Note: the PDK is modified. The flow below ran on IHP SG13G2 with a modified .lib file, in which the cells' delays, pin capacitances and power were randomly rescaled. The results are therefore not those of the original IHP SG13G2. The other PDK files (.lef, .gds, wire RC) are unchanged.

--- config.mk ---
export PLATFORM = ihp-sg13g2
export DESIGN_NAME = pipe_barrel_shifter
export DESIGN_NICKNAME = d
export VERILOG_FILES = /design/src/rtl/shifter_pkg.sv /design/src/rtl/shifter_stage.sv /design/src/rtl/pipe_barrel_shifter.sv
export SDC_FILE = /design/constraint.sdc
export NUM_CORES = 1
export LEC_CHECK = 0
export ABC_AREA = 0
export BUFFER_PORTS_ARGS = -buffer_cell sg13g2_buf_2
export CAP_MARGIN = 20
export CORE_ASPECT_RATIO = 0.5
export CORE_MARGIN = 22
export CORE_UTILIZATION = 53
export DETAILED_ROUTE_END_ITERATION = 8
export GPL_TIMING_DRIVEN = 0
export LIB_FILES = /design/modified/sg13g2_stdcell_typ_1p20V_25C.lib
export MAX_ROUTING_LAYER = Metal4
export PLACE_DENSITY_LB_ADDON = 0.3
export SYNTH_ARGS = -nofsm -noshare
export SYNTH_HDL_FRONTEND = slang
export SYNTH_HIERARCHICAL = 1
export SYNTH_SLANG_ARGS = --single-unit
--- constraint.sdc ---
create_clock -name clk -period 0.8 [get_ports clk]
set_clock_uncertainty 0.1 [all_clocks]
set_input_delay 0.16 -clock clk [delete_from_list [all_inputs] [get_ports clk]]
set_output_delay 0.16 -clock clk [all_outputs]
set_load 0.02 [all_outputs]
--- src/rtl/shifter_pkg.sv ---
// rtl/shifter_pkg.sv - shared opcode encodings and opcode helpers for the pipelined barrel shifter
package shifter_pkg;

    localparam logic [2:0] OP_ASL = 3'b000;
    localparam logic [2:0] OP_LSL = 3'b001;
    localparam logic [2:0] OP_ROL = 3'b010;
    localparam logic [2:0] OP_ASR = 3'b100;
    localparam logic [2:0] OP_LSR = 3'b101;
    localparam logic [2:0] OP_ROR = 3'b110;

    // 011 and 111 are the only unused encodings
    function automatic logic op_is_legal(input logic [2:0] op);
        return op[1:0] != 2'b11;
    endfunction

    function automatic logic op_is_left(input logic [2:0] op);
        return !op[2];
    endfunction

endpackage

--- src/rtl/shifter_stage.sv ---
// rtl/shifter_stage.sv - one fixed-amount shift/rotate/fill mux with its sticky ASL overflow term
module shifter_stage
    import shifter_pkg::*;
#(
    parameter int WIDTH = 8,
    parameter int AMT   = 1
) (
    input  logic [WIDTH-1:0] a,
    input  logic [2:0]       op,
    input  logic             apply,
    input  logic             ovf_in,
    output logic [WIDTH-1:0] y,
    output logic             ovf_out
);

    logic [AMT:0]       top;
    logic               lost;
    logic [WIDTH-1:0]   rol;
    logic [WIDTH-1:0]   ror;

    // shifting left by AMT keeps the signed value only if the top AMT+1 bits agree
    assign top  = a[WIDTH-1 -: AMT+1];
    assign lost = (top != '0) && (top != '1);
    assign rol  = (a << AMT) | (a >> (WIDTH - AMT));
    assign ror  = (a >> AMT) | (a << (WIDTH - AMT));

    always_comb begin
        y       = a;
        ovf_out = ovf_in;
        if (apply) begin
            case (op)
                OP_ASL: begin
                    y       = a << AMT;
                    ovf_out = ovf_in | lost;
                end
                OP_LSL:         y = a << AMT;
                OP_ROL, OP_ROR: y = op_is_left(op) ? rol : ror;
                OP_ASR:         y = $signed(a) >>> AMT;
                OP_LSR:         y = a >> AMT;
                default:        y = a;
            endcase
        end
    end

endmodule

--- src/rtl/pipe_barrel_shifter.sv ---
// rtl/pipe_barrel_shifter.sv - log2-stage registered barrel shifter with valid/ready on both sides
module pipe_barrel_shifter
    import shifter_pkg::*;
#(
    parameter  int WIDTH = 8,
    parameter  int TAGW  = 4,
    localparam int SHW   = $clog2(WIDTH)
) (
    input  logic             clk,
    input  logic             rst_n,
    input  logic             in_valid,
    output logic             in_ready,
    input  logic [WIDTH-1:0] in_a,
    input  logic [SHW-1:0]   in_s,
    input  logic [2:0]       in_op,
    input  logic [TAGW-1:0]  in_tag,
    output logic             out_valid,
    input  logic             out_ready,
    output logic [WIDTH-1:0] out_y,
    output logic             out_ovf,
    output logic             out_err,
    output logic [TAGW-1:0]  out_tag
);

    logic                 rdy_q;
    logic                 en;
    logic                 in_fire;
    logic                 e_legal;

    logic                 v_q   [SHW];
    logic [WIDTH-1:0]     d_q   [SHW];
    logic [TAGW-1:0]      tag_q [SHW];
    logic                 ovf_q [SHW];
    logic                 err_q [SHW];
    logic [2:0]           op_q  [SHW-1];
    logic [SHW-1:0]       s_q   [SHW-1];

    // hold off the first transfer until a clock edge has passed since reset release
    always_ff @(posedge clk or negedge rst_n) begin
        if (!rst_n) rdy_q <= 1'b0;
        else        rdy_q <= 1'b1;
    end

    assign en       = !out_valid || out_ready;
    assign in_ready = rdy_q && en;
    assign in_fire  = in_valid && in_ready;
    assign e_legal  = op_is_legal(in_op);

    for (genvar k = 0; k < SHW; k++) begin : g_stage
        logic             v_i;
        logic [WIDTH-1:0] d_i;
        logic [WIDTH-1:0] d_o;
        logic [2:0]       op_i;
        logic [TAGW-1:0]  tag_i;
        logic             ovf_i;
        logic             ovf_o;
        logic             err_i;
        logic             apply;

        // illegal opcodes enter as zero data so every later stage just passes them through
        if (k == 0) begin : g_first
            assign v_i   = in_fire;
            assign d_i   = e_legal ? in_a : '0;
            assign op_i  = in_op;
            assign tag_i = in_tag;
            assign ovf_i = 1'b0;
            assign err_i = !e_legal;
            assign apply = in_s[SHW-1];
        end else begin : g_next
            assign v_i   = v_q[k-1];
            assign d_i   = d_q[k-1];
            assign op_i  = op_q[k-1];
            assign tag_i = tag_q[k-1];
            assign ovf_i = ovf_q[k-1];
            assign err_i = err_q[k-1];
            assign apply = s_q[k-1][SHW-1-k];
        end

        shifter_stage #(
            .WIDTH (WIDTH),
            .AMT   (1 << (SHW-1-k))
        ) u_stage (
            .a       (d_i),
            .op      (op_i),
            .apply   (apply),
            .ovf_in  (ovf_i),
            .y       (d_o),
            .ovf_out (ovf_o)
        );

        always_ff @(posedge clk or negedge rst_n) begin
            if (!rst_n) begin
                v_q[k]   <= 1'b0;
                d_q[k]   <= '0;
                tag_q[k] <= '0;
                ovf_q[k] <= 1'b0;
                err_q[k] <= 1'b0;
            end else if (en) begin
                v_q[k]   <= v_i;
                d_q[k]   <= d_o;
                tag_q[k] <= tag_i;
                ovf_q[k] <= ovf_o;
                err_q[k] <= err_i;
            end
        end

        // the last stage needs no opcode or shift amount downstream
        if (k < SHW-1) begin : g_carry
            always_ff @(posedge clk or negedge rst_n) begin
                if (!rst_n) begin
                    op_q[k] <= '0;
                    s_q[k]  <= '0;
                end else if (en) begin
                    op_q[k] <= op_i;
                    s_q[k]  <= (k == 0) ? in_s : s_q[(k == 0) ? 0 : k-1];
                end
            end
        end
    end

    assign out_valid = v_q[SHW-1];
    assign out_y     = d_q[SHW-1];
    assign out_ovf   = ovf_q[SHW-1];
    assign out_err   = err_q[SHW-1];
    assign out_tag   = tag_q[SHW-1];

endmodule

--- ihp-sg13g2_excerpts/config.mk ---
# Excerpt of ihp-sg13g2/config.mk
# A value set with ?= is a default, which the design's own settings replace.
export DONT_USE_CELLS += \
sg13g2_lgcp_1 \
sg13g2_sighold \
sg13g2_slgcp_1 \
sg13g2_dfrbp_2
export IO_PLACER_V ?= Metal2
export IO_PLACER_H ?= Metal3
export MIN_ROUTING_LAYER    ?= Metal2
export MAX_ROUTING_LAYER    ?= Metal5
--- ihp-sg13g2_excerpts/tech.lef ---
# Excerpt of ihp-sg13g2/lef/sg13g2_tech.lef
LAYER Metal2
  TYPE ROUTING ;
  DIRECTION VERTICAL ;
  PITCH 0.48 ;
  WIDTH 0.20 ;
END Metal2
LAYER Metal3
  TYPE ROUTING ;
  DIRECTION HORIZONTAL ;
  PITCH 0.42 ;
  WIDTH 0.20 ;
END Metal3
LAYER Metal4
  TYPE ROUTING ;
  DIRECTION VERTICAL ;
  PITCH 0.48 ;
  WIDTH 0.20 ;
END Metal4
LAYER Metal5
  TYPE ROUTING ;
  DIRECTION HORIZONTAL ;
  PITCH 0.42 ;
  WIDTH 0.20 ;
END Metal5
# Excerpt of ihp-sg13g2/lef/sg13g2_stdcell.lef
SITE CoreSite
  CLASS CORE ;
  SIZE 0.48 BY 3.78 ;
END CoreSite
--- ihp-sg13g2_excerpts/setRC.tcl ---
# Excerpt of ihp-sg13g2/setRC.tcl
# kohm/um and pF/um, for estimates until the routed wires are extracted.
set_layer_rc -layer Metal2 -resistance 2.53519E-03 -capacitance 1.69121E-04
set_layer_rc -layer Metal3 -resistance 1.54329E-03 -capacitance 1.82832E-04
set_layer_rc -layer Metal4 -resistance 6.31424E-04 -capacitance 1.66454E-04
set_layer_rc -layer Metal5 -resistance 6.84051E-04 -capacitance 8.57431E-05
set_wire_rc -signal -resistance 2.07259E-03 -capacitance 1.73072E-04
set_wire_rc -clock -resistance 2.48603E-03 -capacitance 1.44812E-04
--- ihp-sg13g2_excerpts/modified/cells.lib ---
/* Modified .lib (not the original IHP SG13G2 values) */
/* Excerpt of the modified library that the flow read. Cells: for some kinds of gate, the type with
   the most total area after synthesis of the first run. Some cells of the worst setup path after
   synthesis of the first run are included. Some of that path's arcs have their delay table, with
   only the index points near the path's slews and loads. Where several tables fit an arc's edges,
   the slowest sets its delay; tables that set no delay on this path are left out. Further tables
   are examples, with their first few index points only. Other cells, attributes and tables are
   omitted. */
/* /design/modified/sg13g2_stdcell_typ_1p20V_25C.lib (modified) */
library (sg13g2_stdcell_typ_1p20V_25C) {
  delay_model : table_lookup;
  capacitive_load_unit (1,pf);
  leakage_power_unit : "1pW";
  time_unit : "1ns";
  voltage_unit : "1V";
  input_threshold_pct_fall : 50;
  input_threshold_pct_rise : 50;
  nom_voltage : 1.2;
  output_threshold_pct_fall : 50;
  output_threshold_pct_rise : 50;
  slew_lower_threshold_pct_fall : 20;
  slew_lower_threshold_pct_rise : 20;
  slew_upper_threshold_pct_fall : 80;
  slew_upper_threshold_pct_rise : 80;
  power_lut_template (POWER_7x7ds1) {
    variable_1 : input_transition_time;
    variable_2 : total_output_net_capacitance;
  }
  lu_table_template (TIMING_DELAY_7x7ds1) {
    variable_1 : input_net_transition;
    variable_2 : total_output_net_capacitance;
  }
  power_lut_template (passive_POWER_7x1ds1) {
    variable_1 : input_transition_time;
  }
  cell (sg13g2_a22oi_1) {
    area : 10.8486;
    cell_leakage_power : 229.127;
    pin (Y) {
      direction : "output";
      function : "!((A1*A2)+(B1*B2))";
      max_capacitance : 0.3;
      timing () {
        related_pin : "A2";
        timing_sense : negative_unate;
        timing_type : combinational;
        when : "(A1 * B1)";
        cell_fall (TIMING_DELAY_7x7ds1) {
          index_1 ("0.0186, 0.0966, 0.174");
          index_2 ("0.001, 0.0234");
          values ( \
            "0.0508014, 0.15052", \
            "0.0824997, 0.189718", \
            "0.104065, 0.224011" \
          );
        }
      }
    }
    pin (A1) {
      direction : "input";
      capacitance : 0.00248289;
    }
    pin (A2) {
      direction : "input";
      capacitance : 0.00247655;
    }
    pin (B1) {
      direction : "input";
      capacitance : 0.0024303;
    }
    pin (B2) {
      direction : "input";
      capacitance : 0.00241231;
    }
  }
  cell (sg13g2_and2_1) {
    area : 9.072;
    cell_leakage_power : 151.371;
    pin (X) {
      direction : "output";
      function : "(A*B)";
      max_capacitance : 0.3;
    }
    pin (A) {
      direction : "input";
      capacitance : 0.00266969;
    }
    pin (B) {
      direction : "input";
      capacitance : 0.00266293;
    }
  }
  cell (sg13g2_and4_1) {
    area : 14.5152;
    pin (X) {
      direction : "output";
      function : "(A*B*C*D)";
      max_capacitance : 0.3;
      timing () {
        related_pin : "D";
        timing_sense : positive_unate;
        timing_type : combinational;
        cell_rise (TIMING_DELAY_7x7ds1) {
          index_1 ("0.0186, 0.0966, 0.174");
          index_2 ("0.001, 0.0234");
          values ( \
            "0.099165, 0.157986", \
            "0.119009, 0.178102", \
            "0.133584, 0.19342" \
          );
        }
      }
    }
    pin (A) {
      direction : "input";
      capacitance : 0.00248826;
    }
    pin (B) {
      direction : "input";
      capacitance : 0.00262058;
    }
    pin (C) {
      direction : "input";
      capacitance : 0.00261575;
    }
    pin (D) {
      direction : "input";
      capacitance : 0.00262411;
    }
  }
  cell (sg13g2_buf_16) {
    area : 45.36;
    cell_leakage_power : 2133.5;
    pin (X) {
      direction : "output";
      function : "A";
      max_capacitance : 4.8;
      timing () {
        related_pin : "A";
        timing_sense : positive_unate;
        timing_type : combinational;
        cell_rise (TIMING_DELAY_7x7ds1) {
          index_1 ("0.0186, 0.0966");
          index_2 ("0.001, 0.3744, 0.624");
          values ( \
            "0.0486936, 0.11305, 0.151383", \
            "0.0814407, 0.146835, 0.185087" \
          );
        }
      }
      internal_power () {
        related_pin : "A";
        rise_power (POWER_7x7ds1) {
          index_1 ("0.0186, 0.0966, 0.174");
          index_2 ("0.001, 0.3744");
          values ( \
            "0.0922918, 0.102705", \
            "0.0908406, 0.0980686", \
            "0.0923189, 0.0964845" \
          );
        }
      }
    }
    pin (A) {
      direction : "input";
      capacitance : 0.0163679;
    }
  }
  cell (sg13g2_dfrbpq_1) {
    area : 48.9888;
    cell_leakage_power : 750.459;
    pin (Q) {
      direction : "output";
      function : "IQ";
      max_capacitance : 0.3;
      timing () {
        related_pin : "CLK";
        timing_sense : non_unate;
        timing_type : rising_edge;
        cell_rise (TIMING_DELAY_7x7ds1) {
          index_1 ("0.0186, 0.0966, 0.174");
          index_2 ("0.001, 0.0234");
          values ( \
            "0.129739, 0.183891", \
            "0.160923, 0.215553", \
            "0.182228, 0.236757" \
          );
        }
      }
    }
    pin (CLK) {
      direction : "input";
      capacitance : 0.00213265;
      internal_power () {
        rise_power (passive_POWER_7x1ds1) {
          index_1 ("0.0186, 0.0966, 0.174");
          values ( \
            "0.0107154, 0.0103407, 0.0103663" \
          );
        }
      }
    }
    pin (D) {
      direction : "input";
      capacitance : 0.00109311;
    }
    pin (RESET_B) {
      direction : "input";
      capacitance : 0.00391673;
    }
    ff (IQ,IQN) {
      clear : "RESET_B'";
      clocked_on : "CLK";
      next_state : "D";
    }
  }
  cell (sg13g2_inv_1) {
    area : 5.4432;
    cell_leakage_power : 105.215;
    pin (Y) {
      direction : "output";
      function : "!(A)";
      max_capacitance : 0.3;
      timing () {
        related_pin : "A";
        timing_sense : negative_unate;
        timing_type : combinational;
        cell_rise (TIMING_DELAY_7x7ds1) {
          index_1 ("0.0186, 0.0966");
          index_2 ("0.001, 0.0234, 0.039");
          values ( \
            "0.0199478, 0.08235, 0.124293", \
            "0.0386384, 0.123558, 0.167172" \
          );
        }
      }
    }
    pin (A) {
      direction : "input";
      capacitance : 0.00237998;
    }
  }
  cell (sg13g2_mux2_1) {
    area : 18.144;
    cell_leakage_power : 261.119;
    pin (X) {
      direction : "output";
      function : "(!S*A0)+(S*A1)";
      max_capacitance : 0.3;
      timing () {
        related_pin : "A1";
        timing_sense : positive_unate;
        timing_type : combinational;
        cell_fall (TIMING_DELAY_7x7ds1) {
          index_1 ("0.0186, 0.0966");
          index_2 ("0.001, 0.0234");
          values ( \
            "0.0979634, 0.173486", \
            "0.129962, 0.206481" \
          );
        }
      }
      internal_power () {
        related_pin : "S";
        rise_power (POWER_7x7ds1) {
          index_1 ("0.0186, 0.0966");
          index_2 ("0.001, 0.0234, 0.039");
          values ( \
            "0.00753372, 0.00784962, 0.00787244", \
            "0.00745791, 0.00775779, 0.00780626" \
          );
        }
      }
    }
    pin (A0) {
      direction : "input";
      capacitance : 0.0020298;
    }
    pin (A1) {
      direction : "input";
      capacitance : 0.00210577;
    }
    pin (S) {
      direction : "input";
      capacitance : 0.00368673;
    }
  }
  cell (sg13g2_nand2_1) {
    area : 7.2576;
    pin (Y) {
      direction : "output";
      function : "!(A*B)";
      max_capacitance : 0.3;
      timing () {
        related_pin : "B";
        timing_sense : negative_unate;
        timing_type : combinational;
        cell_rise (TIMING_DELAY_7x7ds1) {
          index_1 ("0.0186, 0.0966, 0.174");
          index_2 ("0.001, 0.0234");
          values ( \
            "0.0161523, 0.0550446", \
            "0.0318643, 0.0814185", \
            "0.0402221, 0.102541" \
          );
        }
      }
    }
    pin (A) {
      direction : "input";
      capacitance : 0.00265506;
    }
    pin (B) {
      direction : "input";
      capacitance : 0.00273987;
    }
  }
  cell (sg13g2_nand4_1) {
    area : 10.8864;
    cell_leakage_power : 173.071;
    pin (Y) {
      direction : "output";
      function : "!(A*B*C*D)";
      max_capacitance : 0.3;
    }
    pin (A) {
      direction : "input";
      capacitance : 0.00264135;
    }
    pin (B) {
      direction : "input";
      capacitance : 0.00276951;
    }
    pin (C) {
      direction : "input";
      capacitance : 0.00278674;
    }
    pin (D) {
      direction : "input";
      capacitance : 0.00275939;
    }
  }
  cell (sg13g2_nor2b_1) {
    area : 9.072;
    cell_leakage_power : 183.664;
    pin (Y) {
      direction : "output";
      function : "!(A+!B_N)";
      max_capacitance : 0.3;
      timing () {
        related_pin : "A";
        timing_sense : negative_unate;
        timing_type : combinational;
        cell_rise (TIMING_DELAY_7x7ds1) {
          index_1 ("0.0186, 0.0966, 0.174");
          index_2 ("0.001, 0.0234, 0.039");
          values ( \
            "0.0282576, 0.13447, 0.206605", \
            "0.0466033, 0.162688, 0.234914", \
            "0.056493, 0.189442, 0.262807" \
          );
        }
      }
    }
    pin (A) {
      direction : "input";
      capacitance : 0.00210491;
    }
    pin (B_N) {
      direction : "input";
      capacitance : 0.00163147;
    }
  }
  cell (sg13g2_o21ai_1) {
    area : 9.072;
    cell_leakage_power : 131.706;
    pin (Y) {
      direction : "output";
      function : "!((A1+A2)*B1)";
      max_capacitance : 0.3;
      timing () {
        related_pin : "A1";
        timing_sense : negative_unate;
        timing_type : combinational;
        cell_rise (TIMING_DELAY_7x7ds1) {
          index_1 ("0.0186, 0.0966");
          index_2 ("0.001, 0.0234, 0.039");
          values ( \
            "0.0681783, 0.2281, 0.337604", \
            "0.0972553, 0.261153, 0.370945" \
          );
        }
      }
    }
    pin (A1) {
      direction : "input";
      capacitance : 0.00313554;
    }
    pin (A2) {
      direction : "input";
      capacitance : 0.00310676;
    }
    pin (B1) {
      direction : "input";
      capacitance : 0.00298496;
    }
  }
  cell (sg13g2_or3_1) {
    area : 12.7008;
    cell_leakage_power : 119.485;
    pin (X) {
      direction : "output";
      function : "(A+B+C)";
      max_capacitance : 0.3;
      timing () {
        related_pin : "A";
        timing_sense : positive_unate;
        timing_type : combinational;
        cell_rise (TIMING_DELAY_7x7ds1) {
          index_1 ("0.0186, 0.0966");
          index_2 ("0.001, 0.0234, 0.039");
          values ( \
            "0.045835, 0.0938599, 0.124894", \
            "0.0748638, 0.123169, 0.154174" \
          );
        }
      }
    }
    pin (A) {
      direction : "input";
      capacitance : 0.00285365;
    }
    pin (B) {
      direction : "input";
      capacitance : 0.00278039;
    }
    pin (C) {
      direction : "input";
      capacitance : 0.00264339;
    }
  }
  cell (sg13g2_tiehi) {
    area : 7.2576;
    cell_leakage_power : 91.7444;
    pin (L_HI) {
      direction : "output";
      function : "1";
    }
  }
  cell (sg13g2_xnor2_1) {
    area : 14.5152;
    cell_leakage_power : 220.087;
    pin (Y) {
      direction : "output";
      function : "!(A^B)";
      max_capacitance : 0.3;
      timing () {
        related_pin : "A";
        timing_sense : non_unate;
        timing_type : combinational;
        cell_rise (TIMING_DELAY_7x7ds1) {
          index_1 ("0.0186, 0.0966");
          index_2 ("0.001, 0.0234");
          values ( \
            "0.055484, 0.190143", \
            "0.0835766, 0.222955" \
          );
        }
      }
    }
    pin (A) {
      direction : "input";
      capacitance : 0.00562179;
    }
    pin (B) {
      direction : "input";
      capacitance : 0.00508831;
    }
  }
}
# results with the modified .lib
* Use of the excerpt's cells after synthesis of the first run
** Cells by type
- dfrbpq_1 :: count 55, total area 2694.4 sq um
- mux2_1 :: count 68, total area 1233.8 sq um
- buf_16 :: count 7, total area 317.5 sq um
- and2_1 :: count 14, total area 127.0 sq um
- nand4_1 :: count 9, total area 98.0 sq um
- o21ai_1 :: count 9, total area 81.6 sq um
- nand2_1 :: count 9, total area 65.3 sq um
- nor2b_1 :: count 7, total area 63.5 sq um
- inv_1 :: count 6, total area 32.7 sq um
- a22oi_1 :: count 3, total area 32.5 sq um
- or3_1 :: count 2, total area 25.4 sq um
- and4_1 :: count 1, total area 14.5 sq um
- xnor2_1 :: count 1, total area 14.5 sq um
- tiehi :: count 1, total area 7.3 sq um
- types not in the excerpt (18) :: count 53, total area 645.9 sq um
- total :: count 245, total area 5454.0 sq um

* Worst setup path after synthesis of the first run, arc by arc
No wires, ideal clock.
** Launch
- Path type :: input to register
- Input arrival :: 0.1600 ns
** Arc by arc
- nand2_1 :: pins B -> Y, edges fall -> rise, input slew 0.0000 ns, load capacitance 0.0218 pF, arc delay 0.0461 ns, arrival at the output 0.2061 ns
- and2_1 :: pins B -> X, edges rise -> rise, input slew 0.0599 ns, load capacitance 0.0178 pF, arc delay 0.0988 ns, arrival at the output 0.3049 ns
- and4_1 :: pins D -> X, edges rise -> rise, input slew 0.0596 ns, load capacitance 0.0025 pF, arc delay 0.1136 ns, arrival at the output 0.4185 ns
- a22oi_1 :: pins A2 -> Y, edges rise -> fall, input slew 0.0264 ns, load capacitance 0.0022 pF, arc delay 0.0594 ns, arrival at the output 0.4778 ns
- a21o_1 :: pins A2 -> X, edges fall -> fall, input slew 0.0466 ns, load capacitance 0.0021 pF, arc delay 0.1206 ns, arrival at the output 0.5985 ns
- mux2_1 :: pins A1 -> X, edges fall -> fall, input slew 0.0264 ns, load capacitance 0.0011 pF, arc delay 0.1015 ns, arrival at the output 0.7000 ns
** At the end point
- Arrival time :: 0.7000 ns
- Data required time :: 0.5992 ns
- Slack :: -0.1008 ns

# results with the modified .lib
==> flow_summary.ini, run 1 <==
[timing]
slew_headroom_pct = 93.5
layout_setup_ws_ns = -0.0726
fin_crit_sh_pct = 109
drv_fanout = 0
fmax_mhz = 1150
grt_setup_unrepaired = yes
finalHoldViolCount = 0
setup_viol = 37
period_minus_slack_ns = 0.873
tightest_slew_ns = 0.162
slew_violations = 0

[logic_synthesis]
synth_top_flop_cell = dfrbpq_1
syn_area_per_cell_sq_um = 22.3
seq_area_frac_synth_pct = 49.4
syn_nets = 267
netlist_area_sq_um = 5450
synthCells = 245
ys_seq_elements = 55
yosys_warnings = 6
synth.distinct_cells = 32

[route]
post_drt_wl_per_cell_um = 29.5
num_vias = 2235
metal2Wirelength_um = 5190
detail-route-antenna-nets = 0
wl_metal4_um = 358
drtIter0Drc = 114
dr.pass1.iters = 4
remaining_drc_errors = 0
drt-total-wl_um = 10200
dr_wl_metal3_um = 4690
vias_per_cell = 6.44

[clock_network]
clk_pin_slew_ns = 0.03
numCtsBuffers = 9
h-tree-depth = 3
clockRootBuffer = buf_8
numClockSinks = 55
cts_tree = built
clk_path_buf_depth = 2
insertion_delay_ns = 0.15

[die]
die_width_um = 187
num_rows = 18
fp.dieArea_sq_um = 21700
num_tap_cells = 0
start_util_pct = 56.0
dieHeight_um = 116
io_pins = 38
core_sq_um = 9730

[run_status]
status = finished, violations left
violations = setup timing

[cells_and_area]
fillerInstances = 382
antenna_cells = 0
nets = 364
regArea_sq_um = 2710
drive_gt1_share_pct = 32.0
syn2layout_area_growth_pct = 29.9
multi_input_area_sq_um = 2380

[worst_hold_path]
worst_hold_path_type = in2reg
holdPathEnd = g_stage[1].tag_i[0]$_DFFE_PN0P_
hold_depth = 2
hp-start = in_tag[0]

[power_and_ir_drop]
irDropWorstVdd_mv = 16.1
p_leak_nw = 365
p_per_area_nw_per_um2 = 1320
power_mw = 9.36

[critical_path]
startpoint_type = flip-flop
rr_worst_depth = 5
endpoint_kind = flip-flop
r2r_end = g_stage[2].d_i[4]$_DFFE_PN0P_
r2r_start = g_stage[1].op_i[2]$_DFFE_PN0P_
cp.arrival_ns = 0.82
cp_data_required_time_ns = 0.75
crit_type = reg2reg
r2r_slack_ns = -0.07
crit_fanout = 7

[place]
place.port_buffers = 37
gp_congestion = 0.660
hpwl_um = 6970
dp_slack_ns = -0.584

[job]
maxCapViolCount = 0

[global_routing]
grt_pass1_wl_um = 15600
grt_pass1_vias = 2388
gr-usage-all-layers_pct = 8.55
gr-total-overflow = 0
grt_max_degree = 9
antenna_found_initial = 0
[worst max-delay path by stage]
stage,from,cells after the start,endpoint
after floorplan,in_op[0],6,g_stage[1].ovf_i$_DFFE_PN0P_
after global routing,out_valid$_DFFE_PN0P_,7,out_ovf$_DFFE_PN0P_
after CTS,out_valid$_DFFE_PN0P_,6,in_ready
after global placement,in_op[1],7,g_stage[1].ovf_i$_DFFE_PN0P_
after detailed placement,out_ready,8,in_ready
final,g_stage[1].op_i[2]$_DFFE_PN0P_,5,g_stage[2].d_i[4]$_DFFE_PN0P_
[layer usage]
layer | part of all wire [%] | track usage (%)
Metal5 | 0 | -
Metal4 | 3.5 | 0.143
Metal3 | 46 | 10.2
Metal2 | 51 | 14.9
[critical path, stage by stage, from the launching register on]
cell      delay (ns)
dfrbpq_2        0.17
buf_8           0.07
buf_16          0.06
mux2_1          0.15
mux2_1          0.12
mux2_1          0.11
[Yosys cell counts, types with 2 or more instances]
library cell,n,area share [%]
buf_4,2,0.53
o21ai_1,9,1.5
nand4_1,9,1.8
mux2_1,68,23
dfrbpq_1,55,49
nor4_1,2,0.40
buf_16,7,5.8
nand3_1,10,1.7
a22oi_1,3,0.60
a21oi_1,3,0.50
mux2_2,9,3.3
and2_1,14,2.3
inv_1,6,0.60
nand2_2,2,0.40
or3_1,2,0.47
nor2_1,4,0.53
nand3b_1,5,1.2
nor2b_1,7,1.2
nand2b_1,5,0.83
a21o_1,2,0.47
a221oi_1,2,0.53
nand2_1,9,1.2
[cells by family after synthesis]
logic type | synth area share [%]
multiplexers | 25.9
AND/OR/NAND/NOR | 13.0
flip-flops | 49.4
AO/OA/AOI/OAI | 3.59
buffers and inverters | 7.52
other | 0.266
XOR/XNOR | 0.266
[power breakdown]
group,total (mW),internal [mW],switching (mW)
combinational,2.76,1.89,0.876
clock,1.74,1.17,0.570
sequential,4.86,4.52,0.345
total,9.36,7.57,1.79
[metrics by stage]
step           hold slack [ns]  utilization [%]  cells  setup TNS [ns]  instance area [sq um]
6_report                0.0821             72.8    347           -1.45                   7080
5_1_grt                 0.0709             72.8    347           -2.54                   7080
4_1_cts                 0.0716             70.4    346           -1.36                   6850
3_5_place_dp             0.109             61.1    303          -26.84                   5950
3_3_place_gp             0.102             59.6    282           -6.79                   5800
2_1_floorplan           0.0958                -    245         -0.0368                   5460
[sequential cells by signal, indices dropped and copies added, names as in the netlist]
| register | count |
|---|---|
| out_valid | 1 |
| out_err | 1 |
| g_stage.err_i | 2 |
| g_stage.tag_i | 8 |
| out_tag | 4 |
| g_stage.v_i | 2 |
| s_q | 1 |
| g_stage.ovf_i | 2 |
| out_y | 8 |
| g_stage.op_i | 6 |
| rdy_q | 1 |
| out_ovf | 1 |
| g_stage.d_i | 16 |
| g_stage.apply | 2 |
[layout by cell type, fill, tap and decap left out, types with 2 or more instances in the layout]
cell type / count
a21o_1: 2
a21oi_2: 2
a221oi_1: 2
a22oi_1: 3
and2_1: 8
and2_2: 6
buf_1: 33
buf_16: 18
buf_2: 36
buf_4: 3
buf_8: 22
dfrbpq_1: 48
dfrbpq_2: 7
inv_1: 5
inv_2: 2
mux2_1: 68
mux2_2: 9
nand2_1: 8
nand2_2: 3
nand2b_1: 5
nand3_1: 10
nand3b_1: 5
nand4_1: 9
nor2_1: 4
nor2b_1: 6
o21ai_1: 9
or3_1: 2
[repair_timing]
| item | CTS | global route |
|---|---|---|
| resized for setup | 61 | 36 |
| setup buffers | 30 | 8 |
| pin swaps | 16 | 9 |
| setup endpoints to repair | 53 | 44 |
| hold buffers | 0 | 0 |
| hold endpoints to repair | 0 | 0 |
[cell type report]
| cell class | count | area share [%] |
|---|---|---|
| Buffer | 6 | 3.23 |
| Clock buffer | 16 | 3.71 |
| Inverter | 7 | 0.589 |
| Multi-Input combinational cell | 171 | 33.5 |
| Sequential cell | 55 | 38.2 |
| Tie cell | 2 | 0.205 |
| Timing Repair Buffer | 90 | 20.5 |
No activity file was read; power rests on OpenSTA's default activity.
==> run 2: changes to the inputs <==
--- a/config.mk
+++ b/config.mk
@@ -10,7 +10,7 @@
 export CAP_MARGIN = 20
 export CORE_ASPECT_RATIO = 0.5
 export CORE_MARGIN = 22
-export CORE_UTILIZATION = 53
+export CORE_UTILIZATION = 54
 export DETAILED_ROUTE_END_ITERATION = 8
 export GPL_TIMING_DRIVEN = 0
 export LIB_FILES = /design/modified/sg13g2_stdcell_typ_1p20V_25C.lib
==> constraint.sdc (replaced) <==
create_clock -name clk -period 1 [get_ports clk]
set_clock_uncertainty 0.1 [all_clocks]
set_input_delay 0.2 -clock clk [delete_from_list [all_inputs] [get_ports clk]]
set_output_delay 0.2 -clock clk [all_outputs]
set_load 0.02 [all_outputs]
# results with the modified .lib
==> run 2 against run 1 <==
- the flow still finishes with violations (setup timing)
- combinational power is 37% lower
- register-to-register slack gained 0.13 ns
- sequential share of layout area rose by 4.2 points
- die area decreased by 1.3%
- via count down 9.9%
- setup slack improved by 0.063 ns
- clock-buffer cell count is 6 lower
- non-clock buffer count down 24
- critical endpoint is now in_ready
- highest routed layer unchanged
==> flow_summary.ini, run 2 (synthesis results as in run 1) <==
[cells_and_area]
drive_gt1_share_pct = 27.4
fillerInstances = 421
stdcell_count = 317
design_area_sq_um = 6360
antenna_cells = 0
final_common_cell = mux2_1
nets = 340
layout_common_cells = mux2_1 (68), dfrbpq_1 (53), buf_2 (42)
syn2layout_area_growth_pct = 16.6
regArea_sq_um = 2700
multi_input_area_sq_um = 2340
largest_reg_flops = 16

[place]
dp.cells = 303
dp_slack_ns = -0.459
place.port_buffers = 37
gp_congestion = 0.664
hpwl_um = 6970
placed_cell_area_sq_um = 5940

[critical_path]
cp_top_family = buffers and inverters
cp_data_required_time_ns = 0.70
cp.arrival_ns = 0.71
endpoint_kind = output pin
crit_path_max_incr_delay_ns = 0.15
cp.depth = 7
crit_type = reg2out
startpoint = out_valid$_DFFE_PN0P_
startpoint_type = flip-flop
rr_worst_depth = 7
r2r_start = out_valid$_DFFE_PN0P_
cpMaxStageDelayCell = dfrbpq_1
cp_num_buf_inv = 5
crit_end = in_ready
crit_chain = nand2b_2 > buf_16 > buf_16 > buf_16 > buf_16 > and2_1 > buf_8
cpMostUsedCell = buf_16
r2r_slack_ns = 0.06
r2r_end = g_stage[2].err_i$_DFFE_PN0P_
crit_fanout = 8

[die]
num_rows = 18
dieHeight_um = 115
io_pins = 38
die_width_um = 186
num_tap_cells = 0
start_util_pct = 56.6
fp.dieArea_sq_um = 21400
core_sq_um = 9630

[timing]
tightest_slew_ns = 0.203
layout_setup_ws_ns = -0.00907
setup_viol = 1
hold-worst-slack_ns = 0.107
grt_setup_unrepaired = yes
slew_headroom_pct = 91.9
finalHoldViolCount = 0
slew_violations = 0
fmax_mhz = 991
fin_crit_sh_pct = 101
period_minus_slack_ns = 1.01
drv_fanout = 0

[run_status]
status = finished, violations left
violations = setup timing

[job]
maxCapViolCount = 0

[power_and_ir_drop]
p_leak_nw = 402
irDropWorstVdd_mv = 10.1
p_per_area_nw_per_um2 = 1080
power_mw = 6.89

[global_routing]
grt_pass1_vias = 2125
antenna_found_initial = 0
grt_pass1_wl_um = 13800
gr-usage-all-layers_pct = 8.12
grt_max_degree = 9
gr-total-overflow = 0

[route]
detail-route-antenna-nets = 0
post_drt_wl_per_cell_um = 27.4
drtIter0Drc = 137
dr.pass1.iters = 4
num_vias = 2014
remaining_drc_errors = 0
drt-total-wl_um = 8680
vias_per_cell = 6.35

[clock_network]
h-tree-depth = 3
clk_pin_slew_ns = 0.02
clockRootBuffer = buf_8
insertion_delay_ns = 0.14
numCtsBuffers = 9
clk_path_buf_depth = 2
numClockSinks = 55
cts_tree = built

[worst_hold_path]
worst_hold_path_type = reg2reg
run 2: cell count changes in the layout (fill, tap and decap cells not counted), moves of 2 or more:
cell | previous run | this run
dfrbpq_2 | 7 | 2
buf_16 | 18 | 9
buf_8 | 22 | 14
a21oi_1 | 1 | 3
dfrbpq_1 | 48 | 53
and2_2 | 6 | 3
buf_2 | 36 | 42
a21oi_2 | 2 | 0
and2_1 | 8 | 11
buf_1 | 33 | 14
run 2: cell type report:
type | instances | share of cell area (%)
timing repair buffer | 62 | 10.6
inverter | 7 | 0.627
sequential | 55 | 42.4
multi-input combinational | 171 | 36.9
buffer | 10 | 5.82
tie | 2 | 0.228
clock buffer | 10 | 3.45
run 2: timing repair:
item,in CTS,in global routing
setup endpoints to repair,52,10
setup buffers,0,5
pin swaps,1,3
gates resized for setup,16,8
hold buffers,0,0
run 2: per-stage QoR:
| step | TNS, ns | utilization [%] |
|---|---|---|
| after detailed placement | -18.17 | 61.7 |
| after CTS | -0.0351 | 65.1 |
| after global placement | -0.139 | 60.1 |
| after global routing | -0.0454 | 66.0 |
| after floorplan | 0 | - |
| final | -0.00907 | 66.0 |
run 2: worst min-delay path by stage:
| stage | startpoint | endpoint | slack [ns] | cells past startpoint |
|---|---|---|---|---|
| after floorplan | g_stage[2].v_i$_DFFE_PN0P_ | out_valid$_DFFE_PN0P_ | 0.1 | 1 |
| after global placement | g_stage[2].v_i$_DFFE_PN0P_ | out_valid$_DFFE_PN0P_ | 0.10 | 1 |
| after detailed placement | g_stage[2].v_i$_DFFE_PN0P_ | out_valid$_DFFE_PN0P_ | 0.10 | 1 |
| after CTS | g_stage[2].v_i$_DFFE_PN0P_ | out_valid$_DFFE_PN0P_ | 0.11 | 1 |
| after global routing | in_s[0] | s_q[3]$_DFFE_PN0P_ | 0.12 | 2 |
| final | g_stage[2].v_i$_DFFE_PN0P_ | out_valid$_DFFE_PN0P_ | 0.11 | 1 |
run 2: metal layers:
metal   global-route usage, %  wire length, um  vias up
Metal5                      -                0        -
Metal4                      0              227        0
Metal3                   10.0             4180       50
Metal2                   13.6             4270      899
Metal1                      -                -     1065
run 2: power by group:
| group | internal, mW | switching, mW | total, mW |
|---|---|---|---|
| logic | 1.15 | 0.595 | 1.75 |
| registers | 3.61 | 0.262 | 3.87 |
| clock network | 0.848 | 0.420 | 1.27 |
==> run 3: changes to the inputs <==
==> constraint.sdc (replaced) <==
create_clock -name clk -period 1.21 [get_ports clk]
set_clock_uncertainty 0.1 [all_clocks]
set_input_delay 0.242 -clock clk [delete_from_list [all_inputs] [get_ports clk]]
set_output_delay 0.242 -clock clk [all_outputs]
set_load 0.02 [all_outputs]
# results with the modified .lib
==> run 3 against run 2 <==
- the flow now finishes without violations
- first-iteration DRC count decreased by 37%
- clock-buffer cell count is the same
- final area is 2.7% lower
- combinational power fell by 22%
- setup slack better by 0.051 ns
- non-clock buffer count decreased by 4
- total power down 19%
- critical path type is now in2out
- largest power group unchanged
==> flow_summary.ini, run 3 (synthesis results as in run 1) <==
[cells_and_area]
layout_common_cells = mux2_1 (68), dfrbpq_1 (55), buf_2 (39)
regArea_sq_um = 2690
multi_input_area_sq_um = 2340
antenna_cells = 0
syn2layout_area_growth_pct = 13.4
largest_reg_flops = 16
nets = 336
fillerInstances = 441
final_common_cell = mux2_1
drive_gt1_share_pct = 23.6

[timing]
slew_headroom_pct = 91.9
drv_fanout = 0
layout_setup_ws_ns = 0.0418
fmax_mhz = 856
grt_setup_unrepaired = no
tightest_slew_ns = 0.204
setup_viol = 0
hold-worst-slack_ns = 0.106
slew_violations = 0
finalHoldViolCount = 0
period_minus_slack_ns = 1.17
fin_crit_sh_pct = 96.5

[critical_path]
r2r_start = g_stage[2].op_i[2]$_DFFE_PN0P_
cp.arrival_ns = 0.83
crit_type = in2out
startpoint_type = primary input
endpoint_kind = output pin
startpoint = out_ready
crit_fanout = 8
cp_data_required_time_ns = 0.87

[job]
maxCapViolCount = 0

[die]
num_tap_cells = 0
num_rows = 18
io_pins = 38
dieHeight_um = 115
start_util_pct = 56.6
die_width_um = 186
fp.dieArea_sq_um = 21400
core_sq_um = 9630

[route]
drt-total-wl_um = 8590
num_vias = 1974
vias_per_cell = 6.31
drtIter0Drc = 86
dr.pass1.iters = 4
remaining_drc_errors = 0
detail-route-antenna-nets = 0
post_drt_wl_per_cell_um = 27.4

[clock_network]
numClockSinks = 55
insertion_delay_ns = 0.14
clk_pin_slew_ns = 0.02
ctsResizeCount = 4
cts_setup_buffers = 0
postCtsHoldBufs = 0
clockRootBuffer = buf_8
cts_tree = built
h-tree-depth = 3
clk_path_buf_depth = 2
numCtsBuffers = 9

[power_and_ir_drop]
pwr-share-seq_pct = 57.1
p_comb_share_pct = 24.3
switching_power_mw = 1.04
irDropWorstVdd_mv = 9.25
clock_power_share_pct = 18.7
p_sw_share_pct = 18.6
p_per_area_nw_per_um2 = 904
p_int_mw = 4.55
power_mw = 5.60
p_leak_nw = 409

[global_routing]
gr-usage-all-layers_pct = 8.04
grt_max_degree = 9
antenna_found_initial = 0
grt_pass1_vias = 2117
grt_pass1_wl_um = 13700
gr-total-overflow = 0

[run_status]
status = finished clean

[place]
gp_congestion = 0.664
hpwl_um = 6970
place.port_buffers = 37
dp_slack_ns = -0.333

[worst_hold_path]
hp-start = g_stage[2].v_i$_DFFE_PN0P_
worst_hold_path_type = reg2reg
-- run 3: power groups by stage --
stage	logic [mW]	registers (mW)	clock network, mW
after floorplan	0.884	3.25	0
after global placement	1.30	3.20	0
after detailed placement	1.37	3.22	0
after CTS	1.38	3.20	1.06
after global routing	1.48	3.25	1.12
final	1.36	3.19	1.05
-- run 3: final timing paths --
kind,to,slack [ns],cells after the start
min in group asynchronous,s_q[3]$_DFFE_PN0P_,0.25,2
worst max-delay path,in_ready,0.04,8
max in group asynchronous,g_stage[2].d_i[0]$_DFFE_PN0P_,0.35,4
worst min-delay path,out_valid$_DFFE_PN0P_,0.11,1
worst max register to register,out_y[1]$_DFFE_PN0P_,0.16,5
worst min register to register,out_valid$_DFFE_PN0P_,0.11,1
-- run 3: metrics by stage --
step / TNS (ns) / utilization, % / std cells / instance area (sq um)
after floorplan: 0 / - / 245 / 5450
after detailed placement: -9.48 / 61.7 / 303 / 5940
after CTS: 0 / 64.1 / 313 / 6180
final: 0 / 64.2 / 313 / 6190
after global placement: 0 / 60.1 / 282 / 5790
after global routing: 0 / 64.2 / 313 / 6190
-- run 3: routing by layer --
metal | wire [um] | up-vias | share of wire, % | global-route usage [%]
Metal3 | 4170 | 37 | 48 | 10.0
Metal1 | - | 1058 | - | -
Metal4 | 102 | 0 | 1.2 | 0
Metal2 | 4320 | 879 | 50 | 13.4
Metal5 | 0 | - | 0 | -
-- run 3: worst max-delay path, stage by stage --
cell	delay, ns
buf_2	0.05
nand2b_2	0.07
buf_16	0.07
buf_8	0.09
buf_16	0.07
buf_2	0.10
and2_1	0.06
buf_2	0.08
-- run 3: cell type report --
| class | count | area share, % |
|---|---|---|
| Timing Repair Buffer | 58 | 8.21 |
| Buffer | 10 | 5.98 |
| Inverter | 7 | 0.645 |
| Sequential cell | 55 | 43.5 |
| Tie cell | 2 | 0.235 |
| Multi-Input combinational cell | 171 | 37.8 |
| Clock buffer | 10 | 3.55 |
